[config.mk]
export PLATFORM = asap7
export DESIGN_NAME = branch_target_buffer_flat
export DESIGN_NICKNAME = d
export VERILOG_FILES = /design/src/rtl/branch_target_buffer_pkg.sv /design/src/rtl/branch_target_buffer_if.sv /design/src/rtl/branch_target_buffer_storage.sv /design/src/rtl/branch_target_buffer.sv /design/src/flat_wrapper.sv
export SDC_FILE = /design/constraint.sdc
export NUM_CORES = 1
export LEC_CHECK = 0
export ABC_CLOCK_PERIOD_IN_PS = 510
export BUFFER_PORTS_ARGS = -buffer_cell BUFx2_ASAP7_75t_R
export CAP_MARGIN = 20
export CORE_MARGIN = 1.2
export CORE_UTILIZATION = 35
export CORNER = BC
export DETAILED_ROUTE_END_ITERATION = 7
export GPL_TIMING_DRIVEN = 1
export PLACE_DENSITY_LB_ADDON = 0.2
export SETUP_SLACK_MARGIN = 5.0
export SYNTH_ARGS = -nofsm -noshare
export SYNTH_HDL_FRONTEND = slang
export SYNTH_SLANG_ARGS = --single-unit
[constraint.sdc]
# times in ps, capacitances in fF
create_clock -name clk -period 510 [get_ports clk]
set_input_delay 25.5 -clock clk [delete_from_list [all_inputs] [get_ports clk]]
set_output_delay 25.5 -clock clk [all_outputs]
set_load 10 [all_outputs]
[src/rtl/branch_target_buffer_pkg.sv]
// -----------------------------------------------------------------------------
// branch_target_pkg
// Shared widths, the per-entry record and the PC field extractors for the
// direct-mapped branch target buffer.
//   get_index(pc) : PC[WIDTH_ENTRY_LENTH+1:2]  (word-aligned entry select)
//   get_tag(pc)   : PC[31:WIDTH_ENTRY_LENTH+2] (remaining upper PC bits)
// -----------------------------------------------------------------------------
package branch_target_pkg;

    localparam int WIDTH_DATA_LENGTH  = 32;
    localparam int WIDTH_ENTRY_LENTH  = 3;
    localparam int ENTRY_DEPTH_LENGTH = 1 << WIDTH_ENTRY_LENTH;
    localparam int WIDTH_TAG_LENGTH   = WIDTH_DATA_LENGTH - 2 - WIDTH_ENTRY_LENTH;

    typedef logic [WIDTH_DATA_LENGTH-1:0] addr_t;
    typedef logic [WIDTH_ENTRY_LENTH-1:0] idx_t;
    typedef logic [WIDTH_TAG_LENGTH-1:0]  tag_t;

    typedef struct packed {
        logic  valid;
        tag_t  tag;
        addr_t target;
    } btb_entry_t;

    function automatic idx_t get_index(input addr_t pc);
        return pc[WIDTH_ENTRY_LENTH+1:2];
    endfunction

    function automatic tag_t get_tag(input addr_t pc);
        return pc[WIDTH_DATA_LENGTH-1:WIDTH_ENTRY_LENTH+2];
    endfunction

endpackage

[src/rtl/branch_target_buffer_if.sv]
// -----------------------------------------------------------------------------
// branch_target_buffer_if
// Bundles the fetch-side lookup and execute-side update signals of the BTB.
//   master : pipeline side, drives PC / PC_Ex / PC_ALU / Br_Detected /
//            Stall_Detected, receives Hit / Target_Add
//   slave  : the BTB itself
// -----------------------------------------------------------------------------
interface branch_target_buffer_if;
    import branch_target_pkg::*;

    addr_t PC;
    addr_t PC_Ex;
    addr_t PC_ALU;
    logic  Br_Detected;
    logic  Stall_Detected;
    logic  Hit;
    addr_t Target_Add;

    modport master (
        output PC, PC_Ex, PC_ALU, Br_Detected, Stall_Detected,
        input  Hit, Target_Add
    );

    modport slave (
        input  PC, PC_Ex, PC_ALU, Br_Detected, Stall_Detected,
        output Hit, Target_Add
    );
endinterface

[src/rtl/branch_target_buffer_storage.sv]
// -----------------------------------------------------------------------------
// btb_storage
// Register array of ENTRY_DEPTH_LENGTH BTB entries, one write port and one
// combinational read port. Only the valid bits are reset; tag/target content
// of an invalid entry is never looked at.
//   clk, rst   : clock, synchronous active-high reset
//   i_we       : write enable
//   i_widx     : write index
//   i_wentry   : entry written
//   i_ridx     : read index
//   o_rentry   : entry at i_ridx (pre-edge contents)
// -----------------------------------------------------------------------------
module btb_storage
    import branch_target_pkg::*;
(
    input  logic       clk,
    input  logic       rst,
    input  logic       i_we,
    input  idx_t       i_widx,
    input  btb_entry_t i_wentry,
    input  idx_t       i_ridx,
    output btb_entry_t o_rentry
);

    btb_entry_t r_table [ENTRY_DEPTH_LENGTH];

    // Entry array: clear valid bits on reset, otherwise write one entry.
    always_ff @(posedge clk) begin
        if (rst) begin
            for (int i = 0; i < ENTRY_DEPTH_LENGTH; i++) begin
                r_table[i].valid <= 1'b0;
            end
        end else if (i_we) begin
            r_table[i_widx] <= i_wentry;
        end
    end

    assign o_rentry = r_table[i_ridx];

endmodule

[src/rtl/branch_target_buffer.sv]
// -----------------------------------------------------------------------------
// branch_target_buffer
// Direct-mapped 8-entry branch target buffer for the fetch stage.
//   clk  : clock, all state updates on rising edge
//   rst  : synchronous active-high reset, clears every valid bit
//   bus  : branch_target_buffer_if.slave
//          PC            fetch PC to look up (combinational, zero latency)
//          PC_Ex/PC_ALU  resolved taken branch address and its target
//          Br_Detected   taken branch resolved this cycle
//          Stall_Detected blocks any table update
//          Hit/Target_Add lookup result; Target_Add = PC+4 on a miss
// Configuration macro BTB_BYPASS_EN: when defined, an update written this
// cycle whose PC_Ex matches PC (same index and tag) is forwarded to the
// lookup in the same cycle. Undefined (default): the new entry is visible
// only after the clock edge.
// -----------------------------------------------------------------------------
module branch_target_buffer
    import branch_target_pkg::*;
(
    input  logic                  clk,
    input  logic                  rst,
    branch_target_buffer_if.slave bus
);

    logic       w_update_en;
    addr_t      w_pc_plus4;
    btb_entry_t w_wentry;
    btb_entry_t w_rentry;
    logic       w_hit;
    addr_t      w_target;

    assign w_update_en = bus.Br_Detected && !bus.Stall_Detected && !rst;
    assign w_pc_plus4  = bus.PC + 32'd4;

    assign w_wentry.valid  = 1'b1;
    assign w_wentry.tag    = get_tag(bus.PC_Ex);
    assign w_wentry.target = bus.PC_ALU;

    btb_storage u_storage (
        .clk      (clk),
        .rst      (rst),
        .i_we     (w_update_en),
        .i_widx   (get_index(bus.PC_Ex)),
        .i_wentry (w_wentry),
        .i_ridx   (get_index(bus.PC)),
        .o_rentry (w_rentry)
    );

    // Lookup: tag compare against the stored entry, optional same-cycle
    // forwarding of the entry being written. Reset forces a miss because the
    // valid bits are only cleared at the end of the reset cycle.
    always_comb begin
        w_hit    = 1'b0;
        w_target = w_pc_plus4;
        if (rst) begin
            w_hit    = 1'b0;
            w_target = w_pc_plus4;
        end else if (w_rentry.valid && (w_rentry.tag == get_tag(bus.PC))) begin
            w_hit    = 1'b1;
            w_target = w_rentry.target;
        end else begin
            w_hit    = 1'b0;
            w_target = w_pc_plus4;
        end
`ifdef BTB_BYPASS_EN
        if (w_update_en &&
            (get_index(bus.PC_Ex) == get_index(bus.PC)) &&
            (get_tag(bus.PC_Ex) == get_tag(bus.PC))) begin
            w_hit    = 1'b1;
            w_target = bus.PC_ALU;
        end else begin
            w_hit    = w_hit;
            w_target = w_target;
        end
`endif
    end

    assign bus.Hit        = w_hit;
    assign bus.Target_Add = w_target;

endmodule

[src/flat_wrapper.sv]
// flat-port wrapper written by rule: the top's interface ports become plain ports
module branch_target_buffer_flat import branch_target_pkg::*;
  (clk, rst, bus_PC, bus_PC_Ex, bus_PC_ALU, bus_Br_Detected, bus_Stall_Detected, bus_Hit, bus_Target_Add);
  branch_target_buffer_if bus_i ();
  input  logic clk;
  input  logic rst;
  input wire logic [$bits(bus_i.PC)-1:0] bus_PC;
  input wire logic [$bits(bus_i.PC_Ex)-1:0] bus_PC_Ex;
  input wire logic [$bits(bus_i.PC_ALU)-1:0] bus_PC_ALU;
  input wire logic [$bits(bus_i.Br_Detected)-1:0] bus_Br_Detected;
  input wire logic [$bits(bus_i.Stall_Detected)-1:0] bus_Stall_Detected;
  output wire logic [$bits(bus_i.Hit)-1:0] bus_Hit;
  output wire logic [$bits(bus_i.Target_Add)-1:0] bus_Target_Add;
  assign bus_i.PC = bus_PC;
  assign bus_i.PC_Ex = bus_PC_Ex;
  assign bus_i.PC_ALU = bus_PC_ALU;
  assign bus_i.Br_Detected = bus_Br_Detected;
  assign bus_i.Stall_Detected = bus_Stall_Detected;
  assign bus_Hit = bus_i.Hit;
  assign bus_Target_Add = bus_i.Target_Add;
  branch_target_buffer u_core (.clk(clk), .rst(rst), .bus(bus_i));
endmodule
==> results.md, run 1 <==
- The flow ran to the end, and the final reports show no timing, DRC or antenna violations.
- The number of setup violations in the final report is 0.
- The post-detailed-route DRC marker count is 0.
- In this run the tightest slew margin relative to its limit is 20.8%.
- After the last flow step, the layout net total stands at between 3000 and 4000.
- The average via count per standard cell is between 7 and 8.
- Cells with a size suffix above 1 make up around a third of the layout.
- In this run the core area contains 115 standard-cell rows.
- The largest registers in the layout are u_core.u_storage.r_table: 480 flops.
- The clock sink count is 480.
- The worst-case register-to-register setup slack is around 420 ps.
- For this run, the leading register cell type out of synthesis is DFFHQNx1.
- The depth of the worst hold-timing path is 5.
- The net count of the mapped netlist is approximately 2900.
- In this run the count of I/O pins placed on the die edge is between 100 and 150.
- The worst register-to-register path begins at u_core.u_storage.r_table[0][17].
- The buffer levels on the longest clock path is 3.
- The startpoint identified for the worst hold timing path is bus_PC_ALU[10].
- The first routing iteration left about 510 violations.
- Of all nets on the critical path, the largest fanout is 27.
- The largest voltage drop on the vdd net is 4.11 mV.
- In this run, post-CTS repair resized a total of 0 instances.
- The worst path uses between 90% and 100% of the clock period.
- The number of clock buffers added by TritonCTS is 26.
- Before antenna repair, the detailed router went through 4 iterations.
- The number of levels in the clock H-tree is 1.
- The number of maximum-capacitance violations is 0.
- Counting I/O delays and the setup requirement, the final critical path takes roughly 480 ps.
- The worst setup path is launched from an input pin.
- After detailed routing, the average wire length per cell comes to between 2 and 3 µm.
- The wire length reported by the detailed router is around 9100 µm.
- The setup TNS after final layout is 0 ps.
- The share of the Yosys chip area taken by registers is just over 40%.
- The kind of path behind the tightest hold check is input pin to flip-flop.
- The arrival time at the worst endpoint is ~450 ps.
- The number of global-route vias before repair is 22700.
- For this run, the total global-route usage over all layers was measured as under 10%.
- The buffer type at the clock tree root is BUFx8.
- The number of cells produced by synthesis is 2760.
- The global routing usage on M3 is around 18%.
- The leakage power is approximately 230 nW.
- TritonCTS built the clock tree.
- The repair_antennas step left the layout with diodes totalling 0.
- The number of register bits inferred by synthesis is 480.
- The number of post-CTS setup repair buffers is 0.
- Entering global routing, the biggest net connects about 100 pins.
- The proportion of register bits with asynchronous set or reset after synthesis is 0%.
- Setup slack on the critical path of the routed design comes to 34.3 ps.
- The hold path endpoint is u_core.u_storage.r_table[5][10].
- The y dimension of the die is between 30 and 40 µm.
- For this run, global-route usage on M2 was measured as roughly 22%.
- The global route total overflow is 0.
- The worst register-to-register path has a depth of 4.
- The number of flip-flops under the largest register name is between 400 and 500.
- The starting density of the core is between 30% and 40%.
- In this run, post-CTS hold repair placed 240 buffers.
- The register ranked first by flip-flop count is u_core.u_storage.r_table.
- The slew at the pin closest to its max-slew limit is 253 ps.
- The floorplan core area is just under 1000 µm².
- Averaged over all synthesized cells, the footprint is 0.125 µm².
- For the final database, setup skew stands at 0 ps.
- Compared with the post-synthesis result, the final layout area differs by 10.4%.
- Derived from the worst setup path, the maximum achievable clock frequency is ~2.1 GHz.
- In this run the critical register-to-register path is captured at u_core.u_storage.r_table[0][17].
- The M4 global-route usage is under 10%.
- The die covers roughly 1100 µm².
- The count of buffers inserted at the top-level ports is 130.
- The final route contains between 20000 and 30000 vias.
- For this run, the number of Yosys warnings is 1.
- The number of antenna-violating nets in the routed design is 0.
- The number of distinct standard cells referenced by the synthesized netlist is 34.
- The first global-routing pass estimated around 13000 µm of wire.
- The setup path with the least slack is of type input pin to output port.
- The die boundary width is approximately 34 µm.
- At the worst endpoint, the required time is between 400 and 500 ps.
- The worst setup timing slack at the placement stage is 44.1 ps.
- The final max-slew violation count came to 0.
- Setup repair after global routing left no endpoint under its margin.
- The detailed-placement wirelength estimate is between 5000 and 6000 µm.
- The final RePlAce weighted congestion is roughly 0.58.
- After clock tree synthesis, the clock-pin slew on the worst setup and hold paths is ~15 ps.
- The clock reaches the later pin of the worst-skew pair after around 74 ps.
- The global routing stage identified its most utilized layer as M2.
- The endpoint class of the critical path is an output port.
- The hold violation total from the final report is 0.
- The cell area after synthesis is 346 µm².
- The total power density per cell area is ~12000 nW/µm².
==> layout make-up <==
class                           count  area, µm²
Clock buffer                       37       10.2
Fill cell                        4732        592
Timing Repair Buffer              412       31.3
Tap cell                          288       8.40
Multi-Input combinational cell   1867        182
Inverter                          199       8.75
Clock inverter                     11       1.41
Sequential cell                   480        140
==> metrics by stage <==
| step | area [µm²] | util, % | std cells | hold slack (ps) | total power [W] |
|---|---|---|---|---|---|
| floorplan | 346 | - | 2760 | 21.5 | 0.00328 |
| global placement | 353 | 36.2 | 3006 | 35.5 | 0.00341 |
| detailed placement | 353 | 36.2 | 3006 | 35.7 | 0.00343 |
| CTS | 382 | 39.2 | 3294 | 0.378 | 0.00459 |
| global route | 382 | 39.2 | 3294 | 1.20 | 0.00470 |
| finish | 382 | 39.2 | 3294 | 6.17 | 0.00458 |
==> logic make-up (layout without fill, tap and decap cells) <==
kind of cell	Yosys count	count (layout)	synth area share [%]
AOI/OAI and AO/OA	932	932	27.3
xor gates and xnor gates	43	43	1.99
buffers and inverters	413	659	7.19
DFF	480	480	40.5
and+or+nand+nor	892	892	23.1
==> critical path, stage by stage <==
cell     delay, ps
BUFx2           36
INVx2           54
AND2x2          52
AOI21x1         27
AO33x2          37
OR5x1           33
OR4x2           37
NOR3x1          44
BUFx6f          29
OA21x2          23
BUFx2           26
==> synthesized netlist by cell type (16+ instances only) <==
cell type	count	area, µm²
AND2x2	115	10.1
AND3x1	26	2.27
AO21x1	536	46.9
AO33x2	17	2.48
AOI21x1	45	5.25
BUFx2	193	14.1
BUFx3	16	1.40
DFFHQNx1	480	140
INVx1	197	8.62
NAND2x1	188	16.4
NOR2x1	423	37.0
OA211x2	185	21.6
OA21x2	92	9.39
OAI21x1	25	2.92
OR2x2	36	3.15
OR3x1	44	3.85
OR4x1	18	1.84
OR5x1	18	2.10
XNOR2x2	29	4.65
==> where the power goes <==
part           internal (W)  leakage, nW  switching (W)
Combinational      0.000734          148       0.000509
Sequential          0.00197         71.8       0.000250
Clock              0.000580         10.9       0.000532
==> per-layer routing <==
layer | vias to the layer above | wire, µm
M7 | - | 0
M6 | 0 | 0
M5 | 0 | 295
M4 | 152 | 779
M3 | 1229 | 4210
M2 | 14000 | 3770
M1 | 9746 | -
==> placed cells by master (no fill, tap or decap), drive strengths merged, types with 9 or more instances in the layout <==
master	Yosys	routed
OR2	36	36
OR3	44	44
INV	199	208
NOR2	423	423
OAI21	25	25
AND3	26	26
BUF	214	449
XNOR2	29	29
AND2	115	115
AOI21	45	45
AO21	536	536
AO33	17	17
AOI22	10	10
NAND2	188	188
XOR2	14	14
OR5	18	18
OA21	92	92
OA211	185	185
OA31	9	9
DFFHQN	480	480
OR4	19	19
==> how the worst max path moves through the flow <==
stage,from,endpoint,slack [ps]
detailed placement,bus_PC[4],bus_Target_Add[7],44
floorplan,bus_PC[4],bus_Target_Add[0],181
CTS,bus_PC[4],bus_Target_Add[7],44
finish,bus_PC[4],bus_Target_Add[31],34
global route,bus_PC[4],bus_Target_Add[7],28
global placement,bus_PC[4],bus_Target_Add[7],45
Power figures use the tool's default switching activity.
==> run 2, diff against run 1 <==
--- a/config.mk
+++ b/config.mk
@@ -17,4 +17,6 @@
 export SETUP_SLACK_MARGIN = 5.0
 export SYNTH_ARGS = -nofsm -noshare
 export SYNTH_HDL_FRONTEND = slang
+export SYNTH_HIERARCHICAL = 1
+export SYNTH_MINIMUM_KEEP_SIZE = 0
 export SYNTH_SLANG_ARGS = --single-unit
==> results.md, run 2 <==
- The flow ran to the end, and the final reports show no timing, DRC or antenna violations.
- In this run the worst path has a maximum fanout of 18.
- The post-detailed-route wirelength per cell is about 2.6 µm.
- The hold violation total from the final report was 0.
- The maximum achievable frequency is ~2.2 GHz.
- The power after layout is approximately 0.0042 W.
- The arrival time at the worst endpoint is about 430 ps.
- The number of global-route vias before repair came to around 21000.
- The most instantiated library cell after synthesis is DFFHQNx1.
- For this design the ratio of total power to cell area is 11200 nW/µm².
- The tree built by TritonCTS fans out to 480 sinks.
- In this run, distinct cell masters in the synthesized netlist total 33.
- The buffer levels on the longest clock path is 3.
- Entering global routing, the biggest net connects 113 pins.
- The register with the most flip-flops in the final layout is u_core/u_storage/r_table.
- Synthesis produced ~2600 cells.
- The first global-routing pass estimated between 10000 and 15000 µm of wire.
- Of all flip-flops after synthesis, the portion carrying an async set or reset was 0%.
- The leakage power is approximately 230 nW.
- The internal portion of total power is roughly 0.003 W.
- The detailed-placement wirelength estimate is about 5300 µm.
- The path with the worst hold slack has its endpoint at u_core/u_storage/r_table[7][9].
- The count of buffers inserted at the top-level ports is 130.
- The worst path needs approximately 450 ps of the cycle, external delays included.
- The average cell area after synthesis is 0.130 µm².
- The number of cells on the worst reg-to-reg path is 3.
- The setup TNS after final layout is 0 ps.
- The final max-slew violation count is 0.
- The worst hold path begins at bus_PC_Ex[3].
- The most numerous cell type found on the critical path is AND4x1.
- The wire length reported by the detailed router is between 8000 and 9000 µm.
- STA classifies the critical path endpoint as an output port.
- The share of synthesized area occupied by flip-flops and latches is around 41%.
- Once the floorplan was initialized, standard cells occupied 35.3% of the core.
- Global routing consumed, over all layers together, 8.31% of the routing resources.
- The average via count per standard cell is between 7 and 8.
- In this run the power spent charging and discharging nets is ~0.0011 W.
- Among all stages on the critical path, the largest delay is contributed by AND5x2.
- The y dimension of the die is between 30 and 40 µm.
- The depth of the worst hold-timing path is 3.
- Walking the worst path, the cells encountered are NAND2x1 -> OA211x2 -> OR4x1 -> XNOR2x2 -> AND4x1 -> AND5x1 -> AND5x2 -> BUFx3 -> AND4x1 -> AOI21x1 -> BUFx2.
- Of the total power, the share spent switching nets is 27.1%.
- Once the clock tree was built, the setup fixing pass inserted 0 buffers.
- For the final database, setup skew stands at 0 ps.
- The total die area is roughly 1100 µm².
- The number of standard cells in the layout, taps in and fillers out is 3192.
- The required time of the critical path is approximately 480 ps.
- The placement row count is 115.
- The clock network is responsible for 25.7% of the overall power.
- The worst hold margin is around 4.8 ps.
- In this run the critical register-to-register path is launched from u_core/u_storage/r_table[7][23].
- Sequential cells burn about half of the power.
- The number of levels in the clock H-tree is 1.
- In the layout the commonest cells are DFFHQNx1 (480), NOR2x1 (475), BUFx2 (372), INVx1 (269), AO21x2 (265).
- For this run, the number of Yosys warnings is 34.
- The setup check on the worst reg-to-reg path leaves a slack of between 400 and 500 ps.
- The largest voltage drop on the vdd net is between 3 and 4 mV.
- Clock tree synthesis selected as its root buffer the cell BUFx8.
- The most common cell after layout, fill and taps aside is DFFHQNx1.
- Combinational logic burns 23.5% of the power.
- The synthesized design spends more area on one cell type than any other, namely DFFHQNx1.
- The final RePlAce weighted congestion is 0.564.
- Measured against its own limit, the worst slew margin works out to around 40%.
- For this run the aggregate overflow at the end of global routing stands at 0.
- The post-detailed-route DRC marker count is 0.
- The floorplan core area is 971 µm².
- Sorting the synthesized cells by area gives the leading types as DFFHQNx1 (41%), NOR2x1 (12%), OA211x2 (8.2%).
- The kind of critical path is flip-flop to output port.
- The tool flagged a number of max-cap violations equal to 0.
- The register with the most flip-flops in the layout has 480 of them.
- The clock-pin slew on the worst setup and hold paths is ~20 ps.
- The kind of path behind the tightest hold check is input pin to flip-flop.
- The endpoint identified for the worst register-to-register timing path is u_core/u_storage/r_table[7][23].
- The commonest cells after synthesis are DFFHQNx1 (480), NOR2x1 (475), INVx1 (269).
- Setup repair after global routing left no endpoint under its margin.
- The via count is approximately 23000.
- Counting the buffers created by CTS gives 27.
- The number of register bits inferred by synthesis is 480.
- The cell area after synthesis is about 340 µm².
- For the pin with the worst max-slew slack, the measured transition is between 150 and 200 ps.
- Once detail routing completed, the nets flagged for antenna violations numbered 0.
- The cell total after placement is 2908.
- The largest registers in the layout are u_core/u_storage/r_table: 480 flops.
- The number of antenna diodes is 0.
- TritonCTS built the clock tree.
- At the later pin of the worst-skew pair, clock insertion delay measures 74 ps.
- During I/O placement, the number of pins put on the boundary was around 130.
- The first detailed-routing pass ran for 4 iterations.
- The number of setup violations in the final report is 0.
- The die boundary width is between 30 and 40 µm.
- The share of cells above drive strength 1 is between 30% and 40%.
- The commonest register cell after synthesis is DFFHQNx1.
- The count of routing violations after the opening detailed-route iteration is between 500 and 600.
- Dividing the final minimum period by the clock period gives 88.6%.
- On the worst path, the slowest cell contributes a delay of around 47 ps.
- The top cell type by area accounts for between 40 and 50% of the synthesized area.
- The kind of start point of the critical path is a flip-flop.
- Compared with the post-synthesis result, the final layout area differs by 8.11%.
- In the final design database the tool counted ~3000 nets.
## run 2: cell types whose count changed in the layout (fill, tap and decap cells not counted), sizes merged, moves of 41 or more
cell	change
AND2	-111
AOI21	-41
INV	+67
NAND2	+58
NOR2	+52
OA21	-91
OA211	+56
OR3	-44
OR4	+41
## run 2: layout make-up
cell class | instances | area [µm²]
Fill cell | 4746 | 600
Timing Repair Buffer | 416 | 32.3
Tie cell | 8 | 0.350
Tap cell | 288 | 8.40
Multi-Input combinational cell | 1683 | 167
Inverter | 270 | 11.9
Sequential cell | 480 | 140
Clock inverter | 6 | 0.758
Clock buffer | 41 | 10.1
## run 2: worst max-delay path: cells and delay by family, from the launching register on
family                 cells  cell delay (ps)
buffers and inverters      2               64
flip-flops                 1               43
AO/OA/AOI/OAI              2               40
XOR/XNOR                   1               22
AND/OR/NAND/NOR            6              169
## run 2: cell families (layout without fill, tap and decap cells)
family	Yosys count	in the layout	share of synthesized area, %
and+or+nand+nor	874	874	23.7
AOI/OAI and AO/OA	767	767	23.0
DFF	480	480	40.8
buffers and inverters	469	733	10.5
xor gates and xnor gates	42	42	1.98
other	1	8	0.0127
## run 2: worst max-delay path by stage
stage / start / to / cells past startpoint / slack (ps)
after floorplan: bus_PC[2] / bus_Target_Add[21] / 13 / 164
after global placement: bus_PC[3] / bus_Target_Add[31] / 12 / 69
after detailed placement: bus_PC[3] / bus_Target_Add[29] / 13 / 68
after CTS: u_core/u_storage/r_table[1][56] / bus_Target_Add[29] / 11 / 57
after global routing: bus_PC[2] / bus_Target_Add[22] / 11 / 45
final: u_core/u_storage/r_table[1][56] / bus_Target_Add[21] / 11 / 58
## run 2: layer usage
| layer | global-route usage, % | vias to the layer above | routed length (µm) |
|---|---|---|---|
| M1 | - | 9247 | - |
| M2 | 20.5 | 12900 | 3580 |
| M3 | 16.6 | 926 | 3830 |
| M4 | 1.72 | 142 | 551 |
| M5 | 1.59 | 0 | 213 |
| M6 | 0 | 0 | 0 |
| M7 | 0 | - | 0 |
## run 2: per-stage QoR
stage,util (%),instance area [µm²],setup WS [ps]
after global placement,35.3,343,69.2
after floorplan,-,343,164
final,38.2,371,58.3
after global routing,38.2,371,44.6
after detailed placement,35.3,343,67.7
after CTS,38.2,371,56.9
## run 2: power by group through the flow
stage | clock network [W] | logic [W] | registers, W
after floorplan | 0 | 0.000808 | 0.00214
after global placement | 0 | 0.000898 | 0.00216
after detailed placement | 0 | 0.000906 | 0.00216
after CTS | 0.00109 | 0.000980 | 0.00212
after global routing | 0.00113 | 0.00103 | 0.00213
final | 0.00107 | 0.000980 | 0.00211
## run 2: what timing repair did
item | in CTS | in global routing
hold endpoints to repair | 480 | 0
gates resized for setup | 0 | 0
hold buffers | 237 | 0
==> run 3, diff against run 2 <==
--- a/config.mk
+++ b/config.mk
@@ -8,6 +8,7 @@
 export ABC_CLOCK_PERIOD_IN_PS = 510
 export BUFFER_PORTS_ARGS = -buffer_cell BUFx2_ASAP7_75t_R
 export CAP_MARGIN = 20
+export CORE_ASPECT_RATIO = 0.6
 export CORE_MARGIN = 1.2
 export CORE_UTILIZATION = 35
 export CORNER = BC
==> results.md, run 3 (synthesized netlist as in run 2, its figures left out) <==
- The y dimension of the die is 26.7 µm.
- The part of the cycle the worst path needs is between 90 and 100%.
- For this run, the slowest stage of the critical path takes approximately 53 ps.
- The clock period minus worst slack is 468 ps.
- The maximum achievable frequency is 2.14 GHz.
- At the end of routability-driven placement, the weighted congestion stood at 0.552.
- The required time of the critical path is roughly 480 ps.
- Tracing the worst setup path back leads to its startpoint at bus_PC[3].
- Along the worst path, the maximum fanout reaches 24.
- Setup repair after global routing left no endpoint under its margin.
- The number of inserted filler cells in the final layout is 4674.
- The arrival time at the worst endpoint is 442 ps.
- The first global-routing pass estimated between 10000 and 15000 µm of wire.
- The worst register-to-register path has a depth of 3.
- Grouping stages by cell kind, the critical path spends the most delay in simple AND/OR/NAND/NOR gates.
- The number of post-CTS setup repair buffers is 0.
- Across the whole layout, storage elements account for between 100 and 150 µm².
- The signal on the critical path passes through BUFx2 -> INVx1 -> NOR2x1 -> OA211x2 -> OR4x1 -> XNOR2x1 -> AND4x1 -> AND5x1 -> AND5x2 -> NAND3x2 -> AO21x2 -> BUFx2.
- Summing all placed instances gives a cell area of between 300 and 400 µm².
- The clock latency of the later-clocked register in the worst-skew pair is roughly 73 ps.
- The count of buffers inserted at the top-level ports is 130.
- Setup violations remaining at the end of the flow were counted as 0.
- The multi-input logic area is 167 µm².
- The number of antenna diodes is 0.
- Dividing the detail-routed via count by the number of cells gives 7.49.
- The total die area is around 1100 µm².
- The clock-pin slew on the worst setup and hold paths is between 15 and 20 ps.
- The min-delay analysis places its worst path in the category input pin to flip-flop.
- TritonCTS built the clock tree.
- In this run, the number of DRC markers left after iteration 0 of detailed routing was 566.
- The register with the most flip-flops in the layout has 480 of them.
- The pin count of the biggest net entering global routing is 97.
- The placement row count is between 80 and 90.
- In the routed design, unresolved DRC markers number 0.
- For this block, the via count after detailed routing is 23500.
- In this run the register-to-register setup slack is ~420 ps.
- Global routing used 8.44% of the available tracks.
- The largest registers in the layout are u_core/u_storage/r_table: 480 flops.
- The number of detailed-routing iterations run before antenna repair is 3.
- Buffers inserted during clock tree synthesis total 25.
- During I/O placement, the number of pins put on the boundary was roughly 130.
- In this run the critical register-to-register path is captured at u_core/u_storage/r_table[3][42].
- u_core/u_storage/r_table holds more flip-flops than any other register.
- The endpoint of the most critical setup path is bus_Target_Add[30].
- The setup TNS after final layout is 0 ps.
- On the critical path, the stage with the largest delay is an instance of OA211x2.
- In this run the static leakage power is 230 nW.
- The run finished with clean final reports.
- The net count of the finished layout is ~3000.
- The longest clock path from root to sink contains 3 buffers.
- The most common cell after layout, fill and taps aside is DFFHQNx1.
- The share of cells above drive strength 1 is a little over a third.
- The area growth from synthesis to final layout is 7.82%.
- The number of global-route vias before repair came to ~21000.
- The post-detailed-route wirelength per cell is 2.63 µm.
- The clock drives between 400 and 500 sinks.
- For this block, the routed nets add up to about 8200 µm of wire.
- The slew at the pin closest to its max-slew limit is roughly 190 ps.
- The die boundary width is 42.8 µm.
- Clock tree synthesis selected as its root buffer the cell BUFx8.
- The worst clock skew on the final layout is 0 ps.
- The final max-slew violation count is 0.
- The number of levels in the clock H-tree is 1.
- In this run the critical register-to-register path is launched from u_core/u_storage/r_table[3][42].
- STA classifies the critical path endpoint as an output port.
- IR analysis of the VDD net gives a maximum drop of between 3 and 4 mV.
- The number of antenna-violating nets in the routed design is 0.
- In the layout the commonest cells are DFFHQNx1 (480), NOR2x1 (475), BUFx2 (374), INVx1 (269), AO21x2 (265).
- Global routing finished with a remaining overflow of 0.
- The hold violation total from the final report came to 0.
- The final design area excluding fillers is 370 µm².
- STA classifies the critical path startpoint as an input pin.
- The kind of critical path is input pin to output port.
- The critical path contains buffers and inverters numbering 3 combined.
- Counting buffers and inverters, the worst setup path is 12 cells deep.
- The total power density per cell area is between 10000 and 15000 nW/µm².
- The floorplan step defined a core boundary enclosing about 970 µm².
- The detailed-placement wirelength estimate is 5390 µm.
- The initial utilization of the core area, before any placement, comes to 35.4%.
- The number of maximum-capacitance violations is 0.
- The worst-case headroom to the max-slew limit is 41.4%.
- By instance count, the cell type seen most on the critical path is BUFx2.
run 3: cell types whose count changed in the layout (fill, tap and decap cells not counted), sizes merged:
| cell | before | now |
|---|---|---|
| BUF | 457 | 462 |
| INV | 275 | 276 |
run 3: routing by layer:
layer  share of wire [%]  routed length, µm  track usage (%)  vias up
M1                     -                  -                -     9259
M2                    44               3600             20.7    13000
M3                    47               3870             17.1      967
M4                   5.5                454             1.21      184
M5                   3.7                308             1.91        2
M6                     0                  0                0        2
M7                     0                  0                0        -
run 3: repair_timing:
action                    in CTS  in global routing
hold buffers                 243                  0
gates resized for setup        0                  0
hold endpoints to repair     478                  0
run 3: worst min-delay path by stage:
stage	from	endpoint	cells after the start
after global placement	u_core/u_storage/r_table[2][59]	u_core/u_storage/r_table[2][59]	2
after global routing	bus_PC_ALU[11]	u_core/u_storage/r_table[1][11]	5
after CTS	bus_PC_ALU[11]	u_core/u_storage/r_table[4][11]	5
final	bus_PC_ALU[11]	u_core/u_storage/r_table[1][11]	5
after floorplan	bus_PC_ALU[0]	u_core/u_storage/r_table[0][0]	1
after detailed placement	u_core/u_storage/r_table[0][42]	u_core/u_storage/r_table[0][42]	2
run 3: tightest hold or removal path, cell delays in order:
cell	delay, ps
BUFx2	10
BUFx2	12
BUFx2	12
BUFx2	18
AO21x1	17
run 3: through the flow:
step           hold WS, ps  total power (W)  utilization [%]  instances  worst slack [ps]
6_report              6.41          0.00418             38.2       3133              42.1
3_3_place_gp          49.1          0.00306             35.2       2846              48.4
3_5_place_dp          49.5          0.00307             35.2       2846              48.7
5_1_grt               2.85          0.00430             38.2       3133              33.5
4_1_cts              0.547          0.00420             38.2       3133              48.8
2_1_floorplan         29.1          0.00295                -       2640               164
run 3: layout make-up:
cell class,instances,area share [%]
Timing Repair Buffer,425,8.99
Multi-Input combinational cell,1683,45.2
Tie cell,8,0.0946
Inverter,270,3.21
Clock inverter,7,0.256
Tap cell,223,1.76
Sequential cell,480,37.8
Clock buffer,37,2.68
run 3: where the power goes:
group	total, W	switching [W]	leakage (nW)	internal [W]
clock	0.00108	0.000521	10.4	0.000559
combinational	0.000990	0.000394	152	0.000596
sequential	0.00211	0.000227	68.0	0.00188
total	0.00418	0.00114	230	0.00304
